--- src/rtl/nn_pkg.sv ---
// Shared fixed-point constants and FSM state encoding for the neuron datapath.
// Combinational definitions only; no latency.
// No flow control of its own; also consumed by the sigmoid stage.
package nn_pkg;

  // Q8.8 number format shared by the MAC and the sigmoid stage
  localparam int DATA_W    = 16;
  localparam int FRAC_BITS = 8;
  localparam int PROD_W    = 2 * DATA_W;

  localparam logic signed [DATA_W-1:0] Q88_ONE = 16'sh0100;
  localparam logic signed [DATA_W-1:0] Q88_MAX = 16'sh7FFF;  //  32767
  localparam logic signed [DATA_W-1:0] Q88_MIN = 16'sh8000;  // -32768

  // MAC sequencer states (plain constants so older flows can consume them)
  typedef logic [1:0] nn_state_t;
  localparam nn_state_t ST_IDLE  = 2'd0;
  localparam nn_state_t ST_ACCUM = 2'd1;
  localparam nn_state_t ST_DONE  = 2'd2;

endpackage

--- src/rtl/q88_sat.sv ---
// Rescales a Q(ACC_W-16).16 accumulator to Q8.8 with floor truncation and clipping.
// Purely combinational, zero latency.
// No flow control; caller qualifies the outputs.
module q88_sat
  import nn_pkg::*;
#(
  parameter int ACC_W = 40
) (
  input  logic signed [ACC_W-1:0]  acc_i,
  output logic signed [DATA_W-1:0] z_o,
  output logic                     sat_o
);

  // Bits from the Q8.8 sign bit upward; the value fits in 16 bits only if they all agree.
  localparam int UPPER_W = ACC_W - DATA_W + 1;

  logic signed [ACC_W-1:0] shifted;
  logic [UPPER_W-1:0]      upper;
  logic                    ovf;

  // Arithmetic shift (floor toward -inf), then clip to the Q8.8 range.
  always_comb begin
    shifted = acc_i >>> FRAC_BITS;
    upper   = shifted[ACC_W-1:DATA_W-1];
    ovf     = !((&upper) || !(|upper));
    sat_o   = ovf;
    if (!ovf) begin
      z_o = shifted[DATA_W-1:0];
    end else if (shifted[ACC_W-1]) begin
      z_o = Q88_MIN;
    end else begin
      z_o = Q88_MAX;
    end
  end

endmodule

--- src/rtl/neuron_mac.sv ---
// Serial multiply-accumulate neuron: z = sat((bias<<8 + sum x[i]*w[i]) >>> 8) in Q8.8.
// Latency N_IN+1 cycles from acceptance to out_valid; one operation in flight at a time.
// in_ready only in IDLE; result is held in DONE until out_ready, with no overlap on consume.
module neuron_mac
  import nn_pkg::*;
#(
  parameter int N_IN  = 2,
  parameter int ACC_W = 40
) (
  input  logic                     clk,
  input  logic                     rst_n,
  input  logic                     in_valid,
  output logic                     in_ready,
  input  logic [DATA_W*N_IN-1:0]   x_in,
  input  logic [DATA_W*N_IN-1:0]   w_in,
  input  logic [DATA_W-1:0]        bias_in,
  output logic                     out_valid,
  input  logic                     out_ready,
  output logic [DATA_W-1:0]        z_out,
  output logic                     sat
);

  // The index runs 0..N_IN: values below N_IN select a product, N_IN is the rescale cycle.
  localparam int              IDX_W    = $clog2(N_IN + 1);
  localparam logic [IDX_W-1:0] IDX_LAST = IDX_W'(N_IN);

  nn_state_t                state_q, state_d;
  logic [DATA_W*N_IN-1:0]   x_q, x_d;
  logic [DATA_W*N_IN-1:0]   w_q, w_d;
  logic signed [ACC_W-1:0]  acc_q, acc_d;
  logic [IDX_W-1:0]         idx_q, idx_d;
  logic [DATA_W-1:0]        z_q, z_d;
  logic                     sat_q, sat_d;

  logic signed [DATA_W-1:0] x_sel, w_sel;
  logic signed [PROD_W-1:0] prod;
  logic signed [ACC_W-1:0]  prod_ext;
  logic signed [ACC_W-1:0]  bias_ext;
  logic signed [DATA_W-1:0] sat_z;
  logic                     sat_flag;

  // Pick operand pair idx_q from the captured vectors and form the Q16.16 product.
  always_comb begin
    x_sel = '0;
    w_sel = '0;
    for (int i = 0; i < N_IN; i++) begin
      if (idx_q == IDX_W'(i)) begin
        x_sel = x_q[DATA_W*i +: DATA_W];
        w_sel = w_q[DATA_W*i +: DATA_W];
      end
    end
    prod     = x_sel * w_sel;
    prod_ext = {{(ACC_W-PROD_W){prod[PROD_W-1]}}, prod};
    bias_ext = {{(ACC_W-DATA_W-FRAC_BITS){bias_in[DATA_W-1]}}, bias_in, {FRAC_BITS{1'b0}}};
  end

  q88_sat #(
    .ACC_W (ACC_W)
  ) u_sat (
    .acc_i (acc_q),
    .z_o   (sat_z),
    .sat_o (sat_flag)
  );

  // Sequencer: capture in IDLE, one product per cycle in ACCUM, hold result in DONE.
  always_comb begin
    state_d = state_q;
    x_d     = x_q;
    w_d     = w_q;
    acc_d   = acc_q;
    idx_d   = idx_q;
    z_d     = z_q;
    sat_d   = sat_q;
    case (state_q)
      ST_IDLE: begin
        if (in_valid) begin
          x_d     = x_in;
          w_d     = w_in;
          acc_d   = bias_ext;
          idx_d   = '0;
          state_d = ST_ACCUM;
        end
      end
      ST_ACCUM: begin
        if (idx_q == IDX_LAST) begin
          z_d     = sat_z;
          sat_d   = sat_flag;
          state_d = ST_DONE;
        end else begin
          acc_d = acc_q + prod_ext;
          idx_d = idx_q + 1'b1;
        end
      end
      ST_DONE: begin
        if (out_ready) begin
          state_d = ST_IDLE;
        end
      end
      default: state_d = ST_IDLE;
    endcase
  end

  // State and datapath registers; reset drops any in-flight operation.
  always_ff @(posedge clk or negedge rst_n) begin
    if (!rst_n) begin
      state_q <= ST_IDLE;
      x_q     <= '0;
      w_q     <= '0;
      acc_q   <= '0;
      idx_q   <= '0;
      z_q     <= '0;
      sat_q   <= 1'b0;
    end else begin
      state_q <= state_d;
      x_q     <= x_d;
      w_q     <= w_d;
      acc_q   <= acc_d;
      idx_q   <= idx_d;
      z_q     <= z_d;
      sat_q   <= sat_d;
    end
  end

  assign in_ready  = (state_q == ST_IDLE);
  assign out_valid = (state_q == ST_DONE);
  assign z_out     = z_q;
  assign sat       = sat_q;

endmodule

--- config.mk ---
export PLATFORM = ihp-sg13g2
export DESIGN_NAME = neuron_mac
export DESIGN_NICKNAME = d
export VERILOG_FILES = /design/src/rtl/nn_pkg.sv /design/src/rtl/q88_sat.sv /design/src/rtl/neuron_mac.sv
export SDC_FILE = /design/constraint.sdc
export NUM_CORES = 1
export LEC_CHECK = 0
export ABC_AREA = 1
export BUFFER_PORTS_ARGS = -buffer_cell sg13g2_buf_4
export CAP_MARGIN = 10
export CORE_ASPECT_RATIO = 0.5
export CORE_MARGIN = 17
export CORE_UTILIZATION = 55
export CTS_CLUSTER_DIAMETER = 80
export DETAILED_ROUTE_END_ITERATION = 7
export PLACE_DENSITY = 0.83
export REMOVE_ABC_BUFFERS = 1
export SLEW_MARGIN = 10
export SYNTH_ARGS = -nofsm -noshare
export SYNTH_HDL_FRONTEND = slang
export SYNTH_SLANG_ARGS = --single-unit
export TNS_END_PERCENT = 20
--- constraint.sdc ---
create_clock -name clk -period 3.6 [get_ports clk]
set_input_delay 0.54 -clock clk [delete_from_list [all_inputs] [get_ports clk]]
set_output_delay 0.54 -clock clk [all_outputs]
set_load 0.1 [all_outputs]
==> summary.txt <==
STA
  • F_max: between 150 and 200 MHz
  • Final cycle utilization of the critical path: 1.55
  • Clk_skew: just over 0.06 ns
  • Fin crit period: around 5.6 ns
  • RSZ-0062 raised after global routing: true
  • Worst-Margin Slew: 0.668 ns
  • # setup viols final: 32
  • Final hold violation count: 0
  • Fin worst setup slack: -1.97 ns
  • Max-fanout violation count: 1
  • Slew Limit Headroom: 0.734
  • Max-slew violations: 0

Clock tree
  • Clk slew on worst S/H paths: 0.02 ns
  • H-tree depth: 5
  • TritonCTS clock tree: built
  • Clock buffer count from CTS: 49
  • Clk sinks: roughly 130
  • Root Driver: buf_16
  • Clock Tree Buf Depth: 3
  • Insertion delay to the later sink of the worst-skew pair: about 0.38 ns

Routing
  • DRT antenna net count: 0
  • DR WL Metal4: approximately 50,000 um
  • DR pass1 iterations: 8
  • Metal3 WL: 50,400 um
  • Routed vias/inst: between 7 and 8
  • DRT Metal2 WL: ~57,000 um
  • Uppermost layer routed: Metal5
  • Iteration-0 DRC Markers: roughly 6,000
  • WL final: 163,000 um
  • Via count: 33,100
  • # DRC: 61
  • Routed length per instance: about 37 um

Critical path
  • Largest stage delay, worst path: roughly 0.29 ns
  • Critical path buffers and inverters: 6
  • CP Data Required Time: between 3 and 4 ns
  • CP Class: reg -> reg
  • Total stage count of the critical path: between 40 and 50
  • Startpoint types: flip-flop
  • Slowest stage cell on the critical path: xnor2_1
  • R2R depth: just over 40
  • Worst Path Arrival: a little under 6 ns
  • Top cell family by delay on the critical path: XOR/XNOR gates
  • CP most frequent cell: nand2_2
  • Critical Path End Type: flip-flop
  • CP Max Fanout: 7

Global route
  • Vias in the first global route: 27,400
  • First-pass GRT wire length: roughly 200,000 um
  • Global route overflow: 0
  • Global-route usage over all layers: 0.208
  • Initial antenna violation count: 0
  • Pin count of the biggest net entering global routing: 17

Final layout
  • Area of the multi-input gates: about 26,000 um^2
  • Layout fillers: 1,845
  • Leading cell types in the layout, fill and taps excluded: buf_1, xnor2_1, nand2_1
  • Commonest non-fill, non-tap cell in the layout: buf_1
  • # diodes: 0
  • Layout area overhead: 39.9%
  • Final nets: ~4,500
  • Share of cells above drive strength 1: 0.136
  • Sequential Area: between 6000 and 7000 um^2

Outcome
  • Failing checks: DRC, fanout limit, setup timing
  • Run status: finished, violations left

Floorplan
  • Well Taps: 0
  • Core box area: roughly 62,000 um^2
  • Die width: about 390 um
  • # IOs: 103
  • Rows: 46
  • Starting Density: 0.567
  • Die H: ~210 um
  • Area of the die: around 84,000 um^2

Logic synthesis
  • Yosys warning total: 1
  • Synthesized area: 35,300 um^2
  • XOR/XNOR share of the synthesized area: 0.280
  • Synthesis-stage register bit count: ~130
  • Yosys top cell by area: dfrbpq_1
  • Share of synthesized cell area in and, or, nand and nor gates: 0.282
  • Largest family of logic cells by synthesized area: simple AND/OR/NAND/NOR gates
  • Synth top area share: 0.174
  • Syn avg cell area: 12.0 um^2
  • Top cells by area, synth: dfrbpq_1, xnor2_1, xor2_1
  • Yosys cell types: 37
  • Post-synthesis sequential area ratio: 0.174
  • Post-synthesis mux area share: 0.0257
  • Post-synthesis compound-gate area fraction: 0.133
  • Mapped Cells: a little under 3,000

Flow run
  • Max Cap Violations: 0

Hold path
  • Worst Hold Depth: 2
  • Min-Delay Path Class: reg -> reg

Placed design
  • Post-place setup slack: -0.880 ns
  • RD Place Congestion: roughly 0.47
  • IO buf count: roughly 100
  • DP Wirelength: between 70,000 and 80,000 um
## cells in the mapped netlist
cell type  count
nand4_1        5
nor3_1         6
dfrbpq_1     125
nor3_2         2
nor2b_1       88
o21ai_1      132
a21oi_1      255
and2_1        65
inv_2          9
nand2b_1      81
nand3b_1       5
inv_1        238
or2_2          5
buf_16         9
xnor2_1      363
nand2_1      371
nor2_2        21
mux2_1        50
nor4_1         5
nand2b_2      15
or2_1          8
buf_2         17
buf_1         55
nand2_2       97
nand3_1       77
a21oi_2        4
nor2_1       344
inv_4          9
buf_4         24
a221oi_1       3
xor2_1       318
a21o_1        52
inv_8          8
buf_8         34
a22oi_1       39
nor2b_2        3
and2_2         1
## area by class of cell
type	instances	share of cell area
clock buffer	49	0.0450
clock inverter	3	0.000331
inverter	264	0.0326
multi-input combinational	2415	0.524
sequential	125	0.124
timing repair buffer	1572	0.274
## flip-flops by register name, summed over array words and instances, names as in the netlist
signal	cells
acc_q	40
state_q	2
z_out	16
x_q	32
idx_q	2
w_q	32
sat	1
## timing repair
item,in CTS,in global routing
endpoints found under the setup margin,30,33
pin swaps,105,127
hold buffers,0,0
gates resized for setup,61,91
setup buffers,135,124
## metrics by stage
step	hold slack (ns)	std cells	utilization	cell area [um^2]	TNS (ns)
after floorplan	0.261	2804	-	33200	-35.48
after global placement	0.271	4133	0.718	44700	-5.04
after detailed placement	0.287	4133	0.718	44700	-13.50
after CTS	0.295	4320	0.775	48200	-18.54
after global routing	0.325	4428	0.794	49300	-49.59
final	0.312	4428	0.794	49300	-50.04
## worst register-to-register path, delay by kind of cell, from the launching register on
| kind | cells | stage delay [ns] |
|---|---|---|
| AOI/OAI and AO/OA | 4 | 0.73 |
| DFF | 1 | 0.23 |
| buffers and inverters | 6 | 0.68 |
| and+or+nand+nor | 22 | 1.71 |
| xor gates and xnor gates | 9 | 2.04 |
## final timing paths
kind                       startpoint         to  slack, ns
max reg2reg                  idx_q[0]  acc_q[37]      -1.97
max                          idx_q[0]  acc_q[37]      -1.97
min reg2reg                  z_out[6]   z_out[6]       0.31
min                          z_out[6]   z_out[6]       0.31
min in group asynchronous       rst_n   z_out[3]       0.48
max in group asynchronous       rst_n    w_q[21]       2.03
## kinds of logic after synthesis
family | count (synthesis)
DFF | 125
xor gates and xnor gates | 681
and+or+nand+nor | 1199
muxes | 50
buffers and inverters | 403
AOI/OAI and AO/OA | 485
## routing by layer
layer   vias to the layer above  track usage
Metal5                        -     0.000770
Metal4                     1204        0.136
Metal3                     5452        0.243
Metal2                    14200        0.498
Metal1                    12300            -
Power is not shown: default switching activity piles up to over one toggle a cycle in this logic, so the estimate is an artifact.
